This design was run with a modified .lib file in place of the original IHP SG13G2 PDK's. Gate delays, capacitances and power were changed (see the excerpt below), so these are not the results of the original IHP SG13G2. The PDK's .lef, .gds and wire RC files are unchanged.

## config.mk

```make
export PLATFORM = ihp-sg13g2
export DESIGN_NAME = anffl_tex_addr_pipe
export DESIGN_NICKNAME = d
export VERILOG_FILES = /design/src/rtl/anffl_tex_addr_pipe.sv
export SDC_FILE = /design/constraint.sdc
export NUM_CORES = 1
export LEC_CHECK = 0
export BUFFER_PORTS_ARGS = -buffer_cell sg13g2_buf_2
export CORE_ASPECT_RATIO = 1.2
export CORE_MARGIN = 25
export CORE_UTILIZATION = 25
export CTS_CLUSTER_SIZE = 5
export DETAILED_ROUTE_END_ITERATION = 7
export GPL_TIMING_DRIVEN = 0
export LIB_FILES = /design/modified/sg13g2_stdcell_typ_1p20V_25C.lib
export PLACE_DENSITY = 0.42
export SKIP_CTS_REPAIR_TIMING = 1
export SLEW_MARGIN = 10
export SYNTH_ARGS = -nofsm -noshare
export SYNTH_HDL_FRONTEND = slang
export SYNTH_SLANG_ARGS = --single-unit
```

## constraint.sdc

```tcl
create_clock -name clk -period 5.4 [get_ports clk]
set_input_delay 1.08 -clock clk [delete_from_list [all_inputs] [get_ports clk]]
set_output_delay 1.08 -clock clk [all_outputs]
set_load 0.01 [all_outputs]
```

## src/rtl/anffl_tex_addr_pipe.sv

```systemverilog
// Two-stage texture address generator: request register (A) feeding an output register (B).
// Optional 2x2 bilinear footprint expansion is built only when ANFFL_TEX_BILINEAR_EN is defined.
module anffl_tex_addr_pipe #(
  parameter int ADDR_W  = 32,
  parameter int COORD_W = 16,
  parameter int TAG_W   = 8
) (
  input  logic               clk,
  input  logic               rstN,
  input  logic               inValid,
  output logic               inReady,
  input  logic [COORD_W-1:0] xPixel,
  input  logic [COORD_W-1:0] yPixel,
  input  logic [63:0]        texMeta,
  input  logic               clampMode,
  input  logic               bilinear,
  input  logic [TAG_W-1:0]   inTag,
  output logic               outValid,
  input  logic               outReady,
  output logic [ADDR_W-1:0]  addr,
  output logic [TAG_W-1:0]   outTag,
  output logic [1:0]         outSub,
  output logic               outLast,
  output logic               outErr
);

  typedef enum logic [1:0] {K_BMP, K_CMP, K_TIL, K_ERR} kind_e;

  logic               a_valid_q, a_valid_d;
  logic [COORD_W-1:0] x_q, y_q;
  logic [4:0]         fmt_q;
  logic [3:0]         we_q, he_q;
  logic [ADDR_W-1:0]  base_q;
  logic               clamp_q;
  logic [TAG_W-1:0]   tag_q;

  logic               out_valid_q;
  logic [ADDR_W-1:0]  addr_q, addr_d;
  logic [TAG_W-1:0]   out_tag_q;
  logic [1:0]         out_sub_q;
  logic               out_last_q, out_err_q, err_d;

  logic               b_adv, a_issue, a_last, accept, unused_ok;
  logic [1:0]         cur_sub;

`ifdef ANFFL_TEX_BILINEAR_EN
  logic               bil_q;
  logic [1:0]         sub_q, sub_d;
  assign unused_ok = ^texMeta[31:13];
`else
  assign unused_ok = ^{texMeta[31:13], bilinear};
`endif

  always_comb begin
    b_adv = !out_valid_q | outReady;
`ifdef ANFFL_TEX_BILINEAR_EN
    a_last  = !bil_q | (sub_q == 2'd3);
    cur_sub = sub_q;
`else
    a_last  = 1'b1;
    cur_sub = 2'd0;
`endif
    a_issue   = a_valid_q & b_adv;
    inReady   = rstN & (!a_valid_q | (a_last & b_adv));
    accept    = inValid & inReady;
    a_valid_d = accept | (a_valid_q & !(a_issue & a_last));
`ifdef ANFFL_TEX_BILINEAR_EN
    sub_d = sub_q;
    if (accept)
      sub_d = 2'd0;
    else if (a_issue && !a_last)
      sub_d = sub_q + 2'd1;
`endif
  end

  // Coordinate addressing: +1 is done one bit wider so repeat wraps and clamp saturates correctly.
  logic [COORD_W:0]  x_c, y_c, x_mask, y_mask, x_a, y_a;
  logic [ADDR_W-1:0] xe, ye, off, scaled, tile;
  kind_e             kind;
  logic [2:0]        sz_sh;
  logic              sz_x3;

  always_comb begin
    x_c    = {1'b0, x_q} + (COORD_W+1)'(cur_sub[0]);
    y_c    = {1'b0, y_q} + (COORD_W+1)'(cur_sub[1]);
    x_mask = ~({(COORD_W+1){1'b1}} << we_q);
    y_mask = ~({(COORD_W+1){1'b1}} << he_q);
    x_a    = clamp_q ? ((x_c > x_mask) ? x_mask : x_c) : (x_c & x_mask);
    y_a    = clamp_q ? ((y_c > y_mask) ? y_mask : y_c) : (y_c & y_mask);
    xe     = ADDR_W'(x_a);
    ye     = ADDR_W'(y_a);

    kind  = K_ERR;
    sz_sh = 3'd0;
    sz_x3 = 1'b0;
    case (fmt_q)
      5'b00000:                               begin kind = K_BMP; sz_sh = 3'd1; sz_x3 = 1'b1; end
      5'b00100:                               begin kind = K_BMP; sz_sh = 3'd2; end
      5'b00001, 5'b00101, 5'b01001, 5'b01101: begin kind = K_BMP; sz_sh = 3'd1; end
      5'b00010, 5'b01010, 5'b10010, 5'b10110: begin kind = K_CMP; sz_sh = 3'd3; end
      5'b00110:                               begin kind = K_CMP; sz_sh = 3'd4; end
      5'b00011:                               begin kind = K_TIL; sz_sh = 3'd1; sz_x3 = 1'b1; end
      5'b00111:                               begin kind = K_TIL; sz_sh = 3'd2; end
      5'b01011, 5'b01111, 5'b10111:           begin kind = K_TIL; sz_sh = 3'd1; end
      5'b10011:                               begin kind = K_TIL; sz_sh = 3'd0; end
      default: ;
    endcase
    if ((kind == K_CMP && we_q < 4'd2) || (kind == K_TIL && we_q < 4'd4))
      kind = K_ERR;

    tile = '0;
    case (kind)
      K_BMP:   off = (ye << we_q) + xe;
      K_CMP:   off = ((ye >> 2) << (we_q - 4'd2)) | (xe >> 2);
      K_TIL: begin
        tile = ((ye >> 4) << (we_q - 4'd4)) | (xe >> 4);
        off  = (tile << 8) + ADDR_W'({y_a[3:0], x_a[3:0]});
      end
      default: off = '0;
    endcase

    // Texel sizes are 1/2/4/8/16 (pure shift) or 3 (shift by one plus one copy).
    scaled = (off << sz_sh) + (sz_x3 ? off : '0);
    addr_d = base_q + scaled;
    err_d  = (kind == K_ERR);
  end

  always_ff @(posedge clk or negedge rstN) begin
    if (!rstN) begin
      a_valid_q <= 1'b0;
      x_q       <= '0;
      y_q       <= '0;
      fmt_q     <= '0;
      we_q      <= '0;
      he_q      <= '0;
      base_q    <= '0;
      clamp_q   <= 1'b0;
      tag_q     <= '0;
`ifdef ANFFL_TEX_BILINEAR_EN
      bil_q     <= 1'b0;
      sub_q     <= 2'd0;
`endif
    end else begin
      a_valid_q <= a_valid_d;
`ifdef ANFFL_TEX_BILINEAR_EN
      sub_q     <= sub_d;
`endif
      if (accept) begin
        x_q     <= xPixel;
        y_q     <= yPixel;
        fmt_q   <= texMeta[4:0];
        he_q    <= texMeta[8:5];
        we_q    <= texMeta[12:9];
        base_q  <= ADDR_W'(texMeta[63:32]);
        clamp_q <= clampMode;
        tag_q   <= inTag;
`ifdef ANFFL_TEX_BILINEAR_EN
        bil_q   <= bilinear;
`endif
      end
    end
  end

  always_ff @(posedge clk or negedge rstN) begin
    if (!rstN) begin
      out_valid_q <= 1'b0;
      addr_q      <= '0;
      out_tag_q   <= '0;
      out_sub_q   <= 2'd0;
      out_last_q  <= 1'b0;
      out_err_q   <= 1'b0;
    end else if (b_adv) begin
      out_valid_q <= a_valid_q;
      if (a_valid_q) begin
        addr_q     <= addr_d;
        out_tag_q  <= tag_q;
        out_sub_q  <= cur_sub;
        out_last_q <= a_last;
        out_err_q  <= err_d;
      end
    end
  end

  assign outValid = out_valid_q;
  assign addr     = addr_q;
  assign outTag   = out_tag_q;
  assign outSub   = out_sub_q;
  assign outLast  = out_last_q;
  assign outErr   = out_err_q;

endmodule

```

## ihp-sg13g2_excerpts/config.mk

```make
# Some lines of ihp-sg13g2/config.mk
# The design's config.mk overrides what is set with ?=.
export DONT_USE_CELLS += \
sg13g2_lgcp_1 \
sg13g2_sighold \
sg13g2_slgcp_1 \
sg13g2_dfrbp_2
export IO_PLACER_V ?= Metal2
export IO_PLACER_H ?= Metal3
export MIN_ROUTING_LAYER    ?= Metal2
export MAX_ROUTING_LAYER    ?= Metal5
```

## ihp-sg13g2_excerpts/tech.lef

```lef
# Some lines of ihp-sg13g2/lef/sg13g2_tech.lef
LAYER Metal1
  TYPE ROUTING ;
  DIRECTION HORIZONTAL ;
  PITCH 0.42 ;
  WIDTH 0.16 ;
END Metal1
LAYER Metal2
  TYPE ROUTING ;
  DIRECTION VERTICAL ;
  PITCH 0.48 ;
  WIDTH 0.20 ;
END Metal2
LAYER Metal3
  TYPE ROUTING ;
  DIRECTION HORIZONTAL ;
  PITCH 0.42 ;
  WIDTH 0.20 ;
END Metal3
LAYER Metal4
  TYPE ROUTING ;
  DIRECTION VERTICAL ;
  PITCH 0.48 ;
  WIDTH 0.20 ;
END Metal4
LAYER Metal5
  TYPE ROUTING ;
  DIRECTION HORIZONTAL ;
  PITCH 0.42 ;
  WIDTH 0.20 ;
END Metal5
# Some lines of ihp-sg13g2/lef/sg13g2_stdcell.lef
SITE CoreSite
  CLASS CORE ;
  SIZE 0.48 BY 3.78 ;
END CoreSite
```

## ihp-sg13g2_excerpts/setRC.tcl

```tcl
# Some lines of ihp-sg13g2/setRC.tcl
# kohm/um and pF/um, for estimates until the routed wires are extracted.
set_layer_rc -layer Metal2 -resistance 2.53519E-03 -capacitance 1.69121E-04
set_layer_rc -layer Metal3 -resistance 1.54329E-03 -capacitance 1.82832E-04
set_layer_rc -layer Metal4 -resistance 6.31424E-04 -capacitance 1.66454E-04
set_layer_rc -layer Metal5 -resistance 6.84051E-04 -capacitance 8.57431E-05
set_wire_rc -signal -resistance 2.07259E-03 -capacitance 1.73072E-04
set_wire_rc -clock -resistance 2.48603E-03 -capacitance 1.44812E-04
```

## ihp-sg13g2_excerpts/modified/cells.lib

```liberty
/* modified .lib: these are not the original PDK's values */
/* An excerpt, not the whole library; the values are the modified ones that the flow read. Cells:
   for some kinds of gate, the type with the most instances after synthesis of run 1. Some cells of
   the worst setup path after synthesis of run 1 are included. Some of that path's arcs have their
   delay table, with only the index points near the path's slews and loads. Of an arc's conditions,
   only those that set its delay on the path are kept. Further tables are examples, with their first
   few index points only. Other cells, attributes and tables are omitted. */
/* /design/modified/sg13g2_stdcell_typ_1p20V_25C.lib (modified) */
library (sg13g2_stdcell_typ_1p20V_25C) {
  delay_model : table_lookup;
  capacitive_load_unit (1,pf);
  leakage_power_unit : "1pW";
  time_unit : "1ns";
  voltage_unit : "1V";
  nom_voltage : 1.2;
  power_lut_template (POWER_7x7ds1) {
    variable_1 : input_transition_time;
    variable_2 : total_output_net_capacitance;
  }
  lu_table_template (TIMING_DELAY_7x7ds1) {
    variable_1 : input_net_transition;
    variable_2 : total_output_net_capacitance;
  }
  power_lut_template (passive_POWER_7x1ds1) {
    variable_1 : input_transition_time;
  }
  cell (sg13g2_a21oi_1) {
    area : 9.072;
    cell_leakage_power : 58.3833;
    pin (Y) {
      direction : "output";
      function : "!((A1*A2)+B1)";
    }
    pin (A1) {
      direction : "input";
      capacitance : 0.00274267;
      rise_capacitance : 0.00271719;
      fall_capacitance : 0.00276815;
    }
    pin (A2) {
      direction : "input";
      capacitance : 0.00277504;
      rise_capacitance : 0.0028172;
      fall_capacitance : 0.00273288;
    }
    pin (B1) {
      direction : "input";
      capacitance : 0.00261924;
      rise_capacitance : 0.00268341;
      fall_capacitance : 0.00255509;
    }
  }
  cell (sg13g2_a221oi_1) {
    area : 14.5152;
    pin (Y) {
      direction : "output";
      function : "!((A1*A2)+(B1*B2)+C1)";
      timing () {
        related_pin : "A2";
        timing_sense : negative_unate;
        timing_type : combinational;
        when : "(A1 * B1 * !B2 * !C1)";
        cell_rise (TIMING_DELAY_7x7ds1) {
          index_1 ("0.0186, 0.0966");
          index_2 ("0.001, 0.0234, 0.039");
          values ( \
            "0.0652416, 0.175053, 0.25053", \
            "0.0818884, 0.192392, 0.267982" \
          );
        }
      }
    }
    pin (A1) {
      direction : "input";
      capacitance : 0.00269956;
      rise_capacitance : 0.00267654;
      fall_capacitance : 0.00272258;
    }
    pin (A2) {
      direction : "input";
      capacitance : 0.00273225;
      rise_capacitance : 0.00277619;
      fall_capacitance : 0.00268831;
    }
    pin (B1) {
      direction : "input";
      capacitance : 0.00266132;
      rise_capacitance : 0.00265375;
      fall_capacitance : 0.00266889;
    }
    pin (B2) {
      direction : "input";
      capacitance : 0.00274874;
      rise_capacitance : 0.00280758;
      fall_capacitance : 0.00268991;
    }
    pin (C1) {
      direction : "input";
      capacitance : 0.00259887;
      rise_capacitance : 0.00266937;
      fall_capacitance : 0.00252837;
    }
  }
  cell (sg13g2_and2_1) {
    area : 9.072;
    cell_leakage_power : 100.455;
    pin (X) {
      direction : "output";
      function : "(A*B)";
    }
    pin (A) {
      direction : "input";
      capacitance : 0.00183064;
      rise_capacitance : 0.00183195;
      fall_capacitance : 0.00182933;
    }
    pin (B) {
      direction : "input";
      capacitance : 0.00182601;
      rise_capacitance : 0.00186444;
      fall_capacitance : 0.00178757;
    }
  }
  cell (sg13g2_and4_1) {
    area : 14.5152;
    pin (X) {
      direction : "output";
      function : "(A*B*C*D)";
      timing () {
        related_pin : "B";
        timing_sense : positive_unate;
        timing_type : combinational;
        cell_rise (TIMING_DELAY_7x7ds1) {
          index_1 ("0.0186, 0.0966");
          index_2 ("0.001, 0.0234");
          values ( \
            "0.0816531, 0.13491", \
            "0.100509, 0.153949" \
          );
        }
      }
    }
    pin (A) {
      direction : "input";
      capacitance : 0.00170623;
      rise_capacitance : 0.00169661;
      fall_capacitance : 0.00171586;
    }
    pin (B) {
      direction : "input";
      capacitance : 0.00179697;
      rise_capacitance : 0.00182179;
      fall_capacitance : 0.00177214;
    }
    pin (C) {
      direction : "input";
      capacitance : 0.00179366;
      rise_capacitance : 0.00182518;
      fall_capacitance : 0.00176214;
    }
    pin (D) {
      direction : "input";
      capacitance : 0.00179939;
      rise_capacitance : 0.00183771;
      fall_capacitance : 0.00176106;
    }
  }
  cell (sg13g2_buf_1) {
    area : 7.2576;
    cell_leakage_power : 100.388;
    pin (X) {
      direction : "output";
      function : "A";
      internal_power () {
        related_pin : "A";
        rise_power (POWER_7x7ds1) {
          index_1 ("0.0186, 0.0966");
          index_2 ("0.001, 0.0234");
          values ( \
            "0.00897164, 0.00961534", \
            "0.00854559, 0.0090732" \
          );
        }
      }
    }
    pin (A) {
      direction : "input";
      capacitance : 0.00208232;
      rise_capacitance : 0.00210931;
      fall_capacitance : 0.00205533;
    }
  }
  cell (sg13g2_buf_4) {
    area : 14.5152;
    pin (X) {
      direction : "output";
      function : "A";
      timing () {
        related_pin : "A";
        timing_sense : positive_unate;
        timing_type : combinational;
        cell_rise (TIMING_DELAY_7x7ds1) {
          index_1 ("0.0186, 0.0966");
          index_2 ("0.001, 0.0936");
          values ( \
            "0.0389745, 0.0805596", \
            "0.0619091, 0.104145" \
          );
        }
      }
    }
    pin (A) {
      direction : "input";
      capacitance : 0.00340598;
      rise_capacitance : 0.00355046;
      fall_capacitance : 0.0032615;
    }
  }
  cell (sg13g2_dfrbpq_1) {
    area : 48.9888;
    cell_leakage_power : 372.677;
    pin (Q) {
      direction : "output";
      function : "IQ";
      timing () {
        related_pin : "CLK";
        timing_sense : non_unate;
        timing_type : rising_edge;
        cell_rise (TIMING_DELAY_7x7ds1) {
          index_1 ("0.0186, 0.0966");
          index_2 ("0.001, 0.0234");
          values ( \
            "0.137555, 0.194969", \
            "0.170617, 0.228538" \
          );
        }
      }
    }
    pin (CLK) {
      direction : "input";
      capacitance : 0.00232653;
      rise_capacitance : 0.00249425;
      fall_capacitance : 0.00213085;
      internal_power () {
        rise_power (passive_POWER_7x1ds1) {
          index_1 ("0.0186, 0.0966");
          values ( \
            "0.0107154, 0.0103407" \
          );
        }
      }
    }
    pin (D) {
      direction : "input";
      capacitance : 0.00119248;
      rise_capacitance : 0.00118401;
      fall_capacitance : 0.00120096;
    }
    pin (RESET_B) {
      direction : "input";
      capacitance : 0.00427279;
      rise_capacitance : 0.00428114;
      fall_capacitance : 0.00426584;
    }
    ff (IQ,IQN) {
      clear : "RESET_B'";
      clocked_on : "CLK";
      next_state : "D";
    }
  }
  cell (sg13g2_inv_1) {
    area : 5.4432;
    cell_leakage_power : 43.4722;
    pin (Y) {
      direction : "output";
      function : "!(A)";
      timing () {
        related_pin : "A";
        timing_sense : negative_unate;
        timing_type : combinational;
        cell_rise (TIMING_DELAY_7x7ds1) {
          index_1 ("0.0186, 0.0966");
          index_2 ("0.001, 0.0234");
          values ( \
            "0.0115162, 0.0475423", \
            "0.0223067, 0.0713322" \
          );
        }
      }
    }
    pin (A) {
      direction : "input";
      capacitance : 0.00260938;
      rise_capacitance : 0.00265647;
      fall_capacitance : 0.0025623;
    }
  }
  cell (sg13g2_mux2_1) {
    area : 18.144;
    cell_leakage_power : 234.022;
    pin (X) {
      direction : "output";
      function : "(!S*A0)+(S*A1)";
      timing () {
        related_pin : "S";
        timing_sense : positive_unate;
        timing_type : combinational;
        when : "(!A0 * A1)";
        cell_rise (TIMING_DELAY_7x7ds1) {
          index_1 ("0.0186, 0.0966");
          index_2 ("0.001, 0.0234");
          values ( \
            "0.0428626, 0.0795806", \
            "0.0601094, 0.0971405" \
          );
        }
      }
      internal_power () {
        related_pin : "S";
        rise_power (POWER_7x7ds1) {
          index_1 ("0.0186, 0.0966");
          index_2 ("0.001, 0.0234");
          values ( \
            "0.00816909, 0.00851163", \
            "0.00808689, 0.00841206" \
          );
        }
      }
    }
    pin (A0) {
      direction : "input";
      capacitance : 0.00222444;
      rise_capacitance : 0.00225841;
      fall_capacitance : 0.00219046;
    }
    pin (A1) {
      direction : "input";
      capacitance : 0.00230769;
      rise_capacitance : 0.00234152;
      fall_capacitance : 0.00227386;
    }
    pin (S) {
      direction : "input";
      capacitance : 0.00404025;
      rise_capacitance : 0.00407727;
      fall_capacitance : 0.00400322;
    }
  }
  cell (sg13g2_nand2_1) {
    area : 7.2576;
    cell_leakage_power : 74.746;
    pin (Y) {
      direction : "output";
      function : "!(A*B)";
    }
    pin (A) {
      direction : "input";
      capacitance : 0.00271277;
      rise_capacitance : 0.00275198;
      fall_capacitance : 0.00267357;
    }
    pin (B) {
      direction : "input";
      capacitance : 0.00279943;
      rise_capacitance : 0.00291027;
      fall_capacitance : 0.00268859;
    }
  }
  cell (sg13g2_nand4_1) {
    area : 10.8864;
    pin (Y) {
      direction : "output";
      function : "!(A*B*C*D)";
      timing () {
        related_pin : "B";
        timing_sense : negative_unate;
        timing_type : combinational;
        cell_fall (TIMING_DELAY_7x7ds1) {
          index_1 ("0.0186, 0.0966, 0.174, 0.3294");
          index_2 ("0.001, 0.0234");
          values ( \
            "0.0648131, 0.22677", \
            "0.0883651, 0.255915", \
            "0.105138, 0.283551", \
            "0.129373, 0.333813" \
          );
        }
      }
    }
    pin (A) {
      direction : "input";
      capacitance : 0.00269877;
      rise_capacitance : 0.00272832;
      fall_capacitance : 0.00266921;
    }
    pin (B) {
      direction : "input";
      capacitance : 0.00282972;
      rise_capacitance : 0.00292056;
      fall_capacitance : 0.00273887;
    }
    pin (C) {
      direction : "input";
      capacitance : 0.00284733;
      rise_capacitance : 0.00295011;
      fall_capacitance : 0.00274454;
    }
    pin (D) {
      direction : "input";
      capacitance : 0.00281938;
      rise_capacitance : 0.00293399;
      fall_capacitance : 0.00270477;
    }
  }
  cell (sg13g2_nor2_1) {
    area : 7.2576;
    cell_leakage_power : 58.8757;
    pin (Y) {
      direction : "output";
      function : "!(A+B)";
    }
    pin (A) {
      direction : "input";
      capacitance : 0.0031319;
      rise_capacitance : 0.00310255;
      fall_capacitance : 0.00316126;
    }
    pin (B) {
      direction : "input";
      capacitance : 0.00300663;
      rise_capacitance : 0.00308255;
      fall_capacitance : 0.0029307;
    }
  }
  cell (sg13g2_nor3_2) {
    area : 16.3296;
    pin (Y) {
      direction : "output";
      function : "!(A+B+C)";
      timing () {
        related_pin : "A";
        timing_sense : negative_unate;
        timing_type : combinational;
        cell_fall (TIMING_DELAY_7x7ds1) {
          index_1 ("0.0186, 0.0966");
          index_2 ("0.001, 0.0468");
          values ( \
            "0.0160262, 0.0494556", \
            "0.0345342, 0.0782459" \
          );
        }
      }
    }
    pin (A) {
      direction : "input";
      capacitance : 0.00593248;
      rise_capacitance : 0.00586473;
      fall_capacitance : 0.00600023;
    }
    pin (B) {
      direction : "input";
      capacitance : 0.00592435;
      rise_capacitance : 0.00592265;
      fall_capacitance : 0.00592604;
    }
    pin (C) {
      direction : "input";
      capacitance : 0.00573901;
      rise_capacitance : 0.00591544;
      fall_capacitance : 0.00556256;
    }
  }
  cell (sg13g2_o21ai_1) {
    area : 9.072;
    cell_leakage_power : 63.32;
    pin (Y) {
      direction : "output";
      function : "!((A1+A2)*B1)";
      timing () {
        related_pin : "A2";
        timing_sense : negative_unate;
        timing_type : combinational;
        cell_rise (TIMING_DELAY_7x7ds1) {
          index_1 ("0.0186, 0.0966, 0.174");
          index_2 ("0.001, 0.0234");
          values ( \
            "0.0356751, 0.131982", \
            "0.0536174, 0.153715", \
            "0.0662106, 0.174945" \
          );
        }
      }
    }
    pin (A1) {
      direction : "input";
      capacitance : 0.00252866;
      rise_capacitance : 0.00259813;
      fall_capacitance : 0.00245919;
    }
    pin (A2) {
      direction : "input";
      capacitance : 0.00250545;
      rise_capacitance : 0.00264566;
      fall_capacitance : 0.00236525;
    }
    pin (B1) {
      direction : "input";
      capacitance : 0.00240722;
      rise_capacitance : 0.00247472;
      fall_capacitance : 0.00233973;
    }
  }
  cell (sg13g2_or2_1) {
    area : 9.072;
    cell_leakage_power : 73.5328;
    pin (X) {
      direction : "output";
      function : "(A+B)";
      timing () {
        related_pin : "A";
        timing_sense : positive_unate;
        timing_type : combinational;
        cell_fall (TIMING_DELAY_7x7ds1) {
          index_1 ("0.0186, 0.0966, 0.174");
          index_2 ("0.001, 0.0234, 0.039");
          values ( \
            "0.0602734, 0.102294, 0.125713", \
            "0.0793572, 0.121913, 0.145352", \
            "0.0926867, 0.136336, 0.159955" \
          );
        }
      }
    }
    pin (A) {
      direction : "input";
      capacitance : 0.00212313;
      rise_capacitance : 0.002115;
      fall_capacitance : 0.00213124;
    }
    pin (B) {
      direction : "input";
      capacitance : 0.00197552;
      rise_capacitance : 0.00202011;
      fall_capacitance : 0.00193093;
    }
  }
  cell (sg13g2_tielo) {
    area : 7.2576;
    cell_leakage_power : 44.543;
    pin (L_LO) {
      direction : "output";
      function : "0";
    }
  }
  cell (sg13g2_xnor2_1) {
    area : 14.5152;
    cell_leakage_power : 112.965;
    pin (Y) {
      direction : "output";
      function : "!(A^B)";
      timing () {
        related_pin : "B";
        timing_sense : positive_unate;
        timing_type : combinational;
        when : "A";
        cell_fall (TIMING_DELAY_7x7ds1) {
          index_1 ("0.0186, 0.0966");
          index_2 ("0.001, 0.0234");
          values ( \
            "0.0467609, 0.106074", \
            "0.0675727, 0.128454" \
          );
        }
      }
    }
    pin (A) {
      direction : "input";
      capacitance : 0.00466609;
      rise_capacitance : 0.00469363;
      fall_capacitance : 0.00463854;
    }
    pin (B) {
      direction : "input";
      capacitance : 0.0042233;
      rise_capacitance : 0.00424098;
      fall_capacitance : 0.00420562;
    }
  }
}
```

The following results are with the modified .lib, not the original.
# The excerpt's cells in the synthesized netlist of run 1
synth_cell_usage:
  columns: ["lib_cell", "count", "area_um2"]
  rows:
  - ["buf_1", 289, 2097.4]
  - ["nand2_1", 242, 1756.3]
  - ["o21ai_1", 195, 1769.0]
  - ["nor2_1", 175, 1270.1]
  - ["a21oi_1", 156, 1415.2]
  - ["dfrbpq_1", 130, 6368.5]
  - ["mux2_1", 125, 2268.0]
  - ["a221oi_1", 84, 1219.3]
  - ["xnor2_1", 84, 1219.3]
  - ["and2_1", 80, 725.8]
  - ["inv_1", 62, 337.5]
  - ["nand4_1", 39, 424.6]
  - ["or2_1", 36, 326.6]
  - ["and4_1", 17, 246.8]
  - ["buf_4", 12, 174.2]
  - ["nor3_2", 2, 32.7]
  - ["tielo", 1, 7.3]
  - ["other types (23)", 493, 5632.0]
  - ["all cells", 2222, 27290.5]

# Cell delays on the worst setup path before layout of run 1
# OpenSTA, ideal clock, no wires.
synth_path_start:
  path_kind: "reg2reg"
  launch_clk_at_ns: 0.0000
synth_arcs:
  columns: ["lib_cell", "pins", "edges", "in_slew_ns", "load_pF", "cell_delay_ns", "out_arrival_ns"]
  rows:
  - ["dfrbpq_1", "CLK->Q", "rise->rise", 0.0000, 0.0160, 0.1679, 0.1679]
  - ["buf_16", "A->X", "rise->rise", 0.0656, 0.0234, 0.0457, 0.2136]
  - ["nand4_1", "D->Y", "rise->fall", 0.0121, 0.0052, 0.1042, 0.3178]
  - ["a21o_1", "A2->X", "fall->fall", 0.0864, 0.0025, 0.0727, 0.3905]
  - ["a221oi_1", "C1->Y", "fall->rise", 0.0147, 0.0086, 0.0638, 0.4543]
  - ["nand4_1", "B->Y", "rise->fall", 0.0968, 0.0079, 0.1403, 0.5946]
  - ["or3_1", "B->X", "fall->fall", 0.1173, 0.0033, 0.1102, 0.7048]
  - ["buf_4", "A->X", "fall->fall", 0.0233, 0.0136, 0.0404, 0.7452]
  - ["nand4_1", "C->Y", "fall->rise", 0.0142, 0.0029, 0.0338, 0.7790]
  - ["nand3_1", "B->Y", "rise->fall", 0.0332, 0.0077, 0.0902, 0.8692]
  - ["o21ai_1", "A1->Y", "fall->rise", 0.0810, 0.0018, 0.0583, 0.9274]
  - ["and4_1", "B->X", "rise->rise", 0.0367, 0.0080, 0.1027, 1.0301]
  - ["[... 11 more ...]", null, null, null, null, null, null]
  - ["buf_4", "A->X", "rise->rise", 0.0637, 0.0158, 0.0589, 1.8788]
  - ["a21o_2", "B1->X", "rise->rise", 0.0192, 0.0029, 0.0326, 1.9113]
  - ["nand3_1", "C->Y", "rise->fall", 0.0140, 0.0081, 0.0896, 2.0010]
  - ["a221oi_1", "A2->Y", "fall->rise", 0.0833, 0.0059, 0.1030, 2.1040]
  - ["nor3_2", "A->Y", "rise->fall", 0.0786, 0.0140, 0.0420, 2.1460]
  - ["or2_1", "A->X", "fall->fall", 0.0292, 0.0033, 0.0671, 2.2131]
  - ["buf_4", "A->X", "fall->fall", 0.0188, 0.0101, 0.0378, 2.2509]
  - ["a21oi_2", "A2->Y", "fall->rise", 0.0127, 0.0137, 0.0474, 2.2983]
  - ["mux2_1", "S->X", "rise->rise", 0.0462, 0.0029, 0.0521, 2.3504]
  - ["nand4_1", "B->Y", "rise->fall", 0.0168, 0.0042, 0.0874, 2.4379]
  - ["xnor2_1", "B->Y", "fall->fall", 0.0791, 0.0024, 0.0666, 2.5045]
  - ["o21ai_1", "A2->Y", "fall->rise", 0.0265, 0.0012, 0.0383, 2.5428]
synth_capture:
  arrival_time_ns: 2.5428
  t_required_ns: 5.2950
  setup_slack_ns: 2.7522

The following results are with the modified .lib, not the original.
==> flow_summary.yaml, run 1 <==
floorplanning:
  core-area_um2: 108000
  start_util_pct: 25.3
  fp.dieW_um: 352
  tap_cells: 0
  ios: 156
  die_h_um: 412
  fp-row-count: 95
  die_area_um2: 145000
timing:
  tns_ps: 0
  finalSetupViolCount: 0
  tightestPinTransition_ps: 741
  timing.fmax_mhz: 252
  relSlewSlack_pct: 70.4
  grt_setup_unrepaired: "no"
  slew_viol_final: 0
  fin_worst_skew_ps: 27.1
  hold_viol: 0
  drv_fanout: 1
  period_minus_slack_ps: 3970
  finalCritPeriodShare_pct: 73.5
pwr:
  pwr-share-seq_pct: 21.6
  p_sw_share_pct: 30.2
  leakage_nw: 3780
  p_int_mw: 5.26
  p_comb_share_pct: 45.2
  clkPwrFrac_pct: 33.2
  switching_power_mw: 2.28
  power.density_nw_per_um2: 238
  peakVddDrop_mv: 4.20
flow_run:
  max_cap_viol_count: 0
min_path:
  min_from: "addr[22]"
  hp-class: "flip-flop to flip-flop"
  whs_path_depth: 2
critical_path:
  path_class: "flip-flop to flip-flop"
  cp.arrival_ps: 4010
  critPathRequiredTime_ps: 5440
  crit_top_cell: "buf_4"
  r2r_cells: 43
  start_kind: "flip-flop"
  critical_path.top_delay_family: "simple AND/OR/NAND/NOR gates"
  slowest_stage: "nor4_1"
  cp-startpoint: "he_q[0]"
  r2r_end: "addr[28]"
  crit_path_end: "addr[28]"
  cpPeakStageDelay_ps: 270
  r2r_slack_ps: 1430
  critPathBufInv: 15
  crit_path_end_kind: "flip-flop"
  critPathMaxFanout: 8
  reg2reg_from: "he_q[0]"
  crit_cells: 43
drt:
  detail_route.first_pass.iterations: 5
  metal3_length_um: 42400
  dr.first_iter.drc_count: 1459
  wl_metal2_um: 46300
  final_antenna_net_count: 0
  via_per_inst: 6.90
  vias: 17500
  post-route-drc-count: 0
  dr_wl_metal4_um: 8710
  wire_per_inst_um: 38.5
  wirelength_um: 97700
synthesis:
  syn_area_per_cell_um2: 12.3
  synth-seq-cells: 130
  synth_cells: 2222
  syn_area_um2: 27300
  seq_area_frac_synth_pct: 23.3
  synth_cell_types: 40
  ys_warn_count: 1
  yosys_most_used_dff: "dfrbpq_1"
clock_tree:
  numCtsBuffers: 49
  worst_setup_hold_path_clk_slew_ps: 10
  cts.path.max_buffers: 3
  cts_tree: "built"
  h-tree-depth: 5
  clk_latency_ps: 170
  cts_sinks: 130
  cts_root_buf: "buf_16"
finish:
  area_growth_pct: 16.2
  layout_commonest_cell: "buf_1"
  fin_util_pct: 29.3
  layout_common_cells: "422 x buf_1, 242 x nand2_1, 195 x o21ai_1"
  n_antenna_cell: 0
  drive_gt1_share_pct: 9.69
  fin_nets: 2650
place:
  dp_hpwl_um: 81200
  globalplace.congestion: 0.553
  port_buffers: 133
global_route:
  grtUsageTotal_pct: 8.72
  first_global_vias: 17400
  grt_pass1_wl_um: 139000
  grt-ovfl-total: 0
  grt_start_max_net_pins: 17
  grt_antenna_before_repair: 0
status:
  status: "complete, but fails checks"
  violations: "fanout limit"
-- sequential cells by signal (all words and copies together) (netlist names), 4 cells and up --
signal	cells
base_q	32
tag_q	8
we_q	4
x_q	16
he_q	4
addr	32
outTag	8
y_q	16
fmt_q	5
-- cells in the mapped netlist, types with 4 or more instances --
cell      instances  area [µm²]
a21o_1           58         737
a21oi_1         156        1420
a21oi_2           4        58.1
a221oi_1         84        1220
a22oi_1          46         499
and2_1           80         726
and3_1           26         330
and4_1           17         247
buf_1           289        2100
buf_2            28         254
buf_4            12         174
buf_8             4        94.3
dfrbpq_1        130        6370
inv_1            62         337
mux2_1          125        2270
mux4_1           10         381
nand2_1         242        1760
nand2b_1         50         454
nand3_1          81         735
nand3b_1         15         191
nand4_1          39         425
nor2_1          175        1270
nor2b_1          34         308
nor3_1           56         508
nor4_1           31         337
nor4_2            5         109
o21ai_1         195        1770
or2_1            36         327
or3_1            15         191
or4_1             7         102
xnor2_1          84        1220
xor2_1           16         232
-- worst min-delay path by stage --
| stage | slack (ps) | to |
|---|---|---|
| global route | 230 | outTag[0] |
| global placement | 220 | outTag[4] |
| detailed placement | 220 | addr[14] |
| finish | 220 | addr[22] |
| floorplan | 220 | tag_q[0] |
| CTS | 220 | outTag[0] |
-- kinds of logic after synthesis --
logic type	count (synthesis)	synth area share [%]
AO/OA/AOI/OAI	544	20.9
buffers and inverters	397	11.0
flip-flops	130	23.3
multiplexers	135	9.71
other	1	0.0266
AND/OR/NAND/NOR	915	29.7
XOR/XNOR	100	5.32
-- power groups by stage --
stage	logic [mW]	clock network, mW	registers [mW]
after global routing	3.72	2.59	1.65
after CTS	3.40	2.53	1.63
final	3.41	2.51	1.63
after detailed placement	3.39	0	1.63
after floorplan	2.31	0	1.64
after global placement	3.25	0	1.63
-- through the flow --
| stage | std cells | hold WS (ps) | cell area [µm²] | power [mW] | worst slack, ps |
|---|---|---|---|---|---|
| 2_1_floorplan | 2223 | 220 | 27300 | 3.96 | 2750 |
| 6_report | 2540 | 224 | 31700 | 7.54 | 1430 |
| 4_1_cts | 2540 | 222 | 31700 | 7.56 | 1440 |
| 5_1_grt | 2540 | 230 | 31700 | 7.96 | 1130 |
| 3_5_place_dp | 2489 | 224 | 29500 | 5.02 | 1460 |
| 3_3_place_gp | 2356 | 223 | 28500 | 4.88 | 1910 |
-- worst min-delay path, stage by stage (launching register included) --
cell	delay (ps)
dfrbpq_1	140
nand2_1	30
o21ai_1	20
-- metal layers --
metal / GRT usage, % / share of wire, % / up-vias
Metal1: - / - / 8422
Metal2: 20.7 / 47 / 8216
Metal3: 13.7 / 43 / 839
Metal4: 1.13 / 8.9 / 40
Metal5: 0.00950 / 0.33 / -
-- cell type report --
cell class                      instances  area, µm²
Timing Repair Buffer                  266       2170
Fill cell                            7577      76400
Tie cell                                2       14.5
Multi-Input combinational cell       1694      17900
Clock buffer                           51       2240
Inverter                               63        345
Sequential cell                       130       6370
Buffer                                334       2670
Power figures use the tool's default switching activity.
==> inputs of run 2 (changes only) <==
- ABC_AREA: not set -> 1
- PLACE_DENSITY: 0.42 -> 0.44
- clock period: 5.4 -> 3.3 ns (I/O delays scaled with it)
The following results are with the modified .lib, not the original.
==> flow_summary.yaml, run 2 <==
critical_path:
  reg2reg_from: "he_q[3]"
  r2r_slack_ps: 190
  cpPeakStageDelay_ps: 220
  cp.arrival_ps: 3150
  start_kind: "flip-flop"
  crit_path_end_kind: "flip-flop"
  critPathMaxFanout: 8
  crit_top_cell: "a21oi_2"
  r2r_cells: 58
  r2r_end: "addr[31]"
  path_class: "flip-flop to flip-flop"
  critPathRequiredTime_ps: 3340
  slowest_stage: "xnor2_1"
clock_tree:
  h-tree-depth: 5
  cts_tree: "built"
  cts_sinks: 130
  clk_latency_ps: 150
  worst_setup_hold_path_clk_slew_ps: 10
  numCtsBuffers: 49
  cts_root_buf: "buf_16"
  cts.path.max_buffers: 3
drt:
  final_antenna_net_count: 0
  post-route-drc-count: 0
  wire_per_inst_um: 29.2
  vias: 12900
  detail_route.first_pass.iterations: 5
  via_per_inst: 5.94
  dr.first_iter.drc_count: 662
  wirelength_um: 63600
synthesis:
  yosysTopAreaCell: "dfrbpq_1"
  synth.most_common_cell: "nor2_1"
  yosys.area_share.simple_pct: 28.4
  yosys_most_used_dff: "dfrbpq_1"
  synth_top_cells_by_count: "367 x nor2_1, 229 x inv_1, 220 x a21oi_1"
  synth_cells: 1829
  synth_compound_area_share_pct: 23.1
  synth_cell_types: 37
  syn_area_per_cell_um2: 11.8
  synth-seq-cells: 130
  ys_warn_count: 1
  yosys-top-cells-area: "dfrbpq_1 30%, nor2_1 12%, a21oi_1 9.3%, o21ai_1 7.1%, inv_1 5.8%"
  synth_comb_area_leader: "simple AND/OR/NAND/NOR gates"
  syn_area_um2: 21500
  synth_top_area_share_pct: 29.6
  seq_area_frac_synth_pct: 29.6
  muxShareOfSynthArea_pct: 2.11
  synth_xor_xnor_area_share_pct: 5.87
place:
  dp_hpwl_um: 53000
  port_buffers: 133
  pre_cts_ws_ps: -81.1
  dp_cells: 2061
  globalplace.congestion: 0.500
  placed_cell_area_um2: 23400
global_route:
  grt_antenna_before_repair: 0
  grtUsageTotal_pct: 6.92
  first_global_vias: 13200
  grt_start_max_net_pins: 17
  grt-ovfl-total: 0
  grt_pass1_wl_um: 93300
finish:
  seq_area_um2: 6370
  layout_commonest_cell: "nor2_1"
  fill_cells: 5943
  final_area_um2: 26500
  drive_gt1_share_pct: 20.0
  fin_nets: 2291
  fin_util_pct: 31.3
  multi_input_area_um2: 13000
  area_growth_pct: 23.4
  fin_cells: 2181
  layout_common_cells: "349 x nor2_1, 227 x inv_1, 226 x buf_1"
  n_antenna_cell: 0
min_path:
  worstHoldEndpoint: "outTag[6]"
  hp-class: "flip-flop to flip-flop"
  min_from: "tag_q[6]"
  whs_path_depth: 2
pwr:
  clkPwrFrac_pct: 38.2
  p_comb_share_pct: 37.3
  switching_power_mw: 2.86
  peakVddDrop_mv: 11.6
  p_sw_share_pct: 26.5
  power.density_nw_per_um2: 407
  leakage_nw: 2870
  pwr-share-seq_pct: 24.5
  p_int_mw: 7.94
timing:
  slew_viol_final: 0
  finalSetupViolCount: 0
  timing.fmax_mhz: 321
  period_minus_slack_ps: 3110
  finalCritPeriodShare_pct: 94.4
  hold_viol: 0
  fin_worst_skew_ps: 3.96
  hold_slack_ps: 211
  setup_slack_ps: 186
  tightestPinTransition_ps: 271
  drv_fanout: 1
  relSlewSlack_pct: 89.2
floorplanning:
  fp.dieW_um: 318
  ios: 156
  die_h_um: 371
  die_area_um2: 118000
  start_util_pct: 25.4
  core-area_um2: 84700
  tap_cells: 0
  fp-row-count: 84
status:
  status: "complete, but fails checks"
  violations: "fanout limit"
flow_run:
  max_cap_viol_count: 0
-- run 2: cell count changes after synthesis, sizes merged, moves of 92 or more --
cell	before	now
buf	334	102
a21oi	160	272
nand2	244	152
nor2	176	409
mux2	125	25
inv	63	247
-- run 2: critical path: cells and delay by family (launching register included) --
family	cells	cell delay, ps
XOR/XNOR	3	410
flip-flops	1	150
AO/OA/AOI/OAI	28	1340
buffers and inverters	14	560
AND/OR/NAND/NOR	13	500
-- run 2: through the flow --
stage	setup TNS (ps)	power (mW)
after floorplan	0	5.33
after global placement	0	6.28
after detailed placement	-81.1	6.39
after CTS	-87.4	10.6
after global routing	-42.5	11.4
final	0	10.8
-- run 2: worst max-delay path by stage --
| stage | start | to | slack (ps) |
|---|---|---|---|
| floorplan | he_q[1] | addr[31] | 890 |
| global placement | he_q[1] | addr[31] | 70 |
| detailed placement | he_q[3] | addr[31] | -80 |
| CTS | he_q[3] | addr[31] | -90 |
| global route | he_q[3] | addr[31] | -40 |
| finish | he_q[3] | addr[31] | 190 |
-- run 2: layout make-up --
cell class,count,area share [%]
plain buffers,102,3.55
clock buffers,51,8.45
inverters,247,5.27
multi-input cells,1349,49.2
flip-flops and latches,130,24.0
tie cells,2,0.0547
repair buffers,300,9.47
-- run 2: cell families after synthesis --
kind of cell	count (synthesis)
AO/OA/AOI/OAI	500
XOR/XNOR	87
buffers and inverters	349
flip-flops	130
multiplexers	25
other	1
AND/OR/NAND/NOR	737
-- run 2: routing by layer --
| layer | global-route usage, % | wire (µm) |
|---|---|---|
| Metal2 | 16.4 | 32000 |
| Metal3 | 11.6 | 29500 |
| Metal4 | 0.136 | 2050 |
| Metal5 | 0 | 6 |
-- run 2: power by group through the flow --
| stage | sequential, mW | combinational [mW] | clock (mW) |
|---|---|---|---|
| 2_1_floorplan | 2.68 | 2.65 | 0 |
| 3_3_place_gp | 2.65 | 3.63 | 0 |
| 3_5_place_dp | 2.65 | 3.74 | 0 |
| 4_1_cts | 2.65 | 3.75 | 4.16 |
| 5_1_grt | 2.67 | 4.44 | 4.24 |
| 6_report | 2.64 | 4.03 | 4.13 |
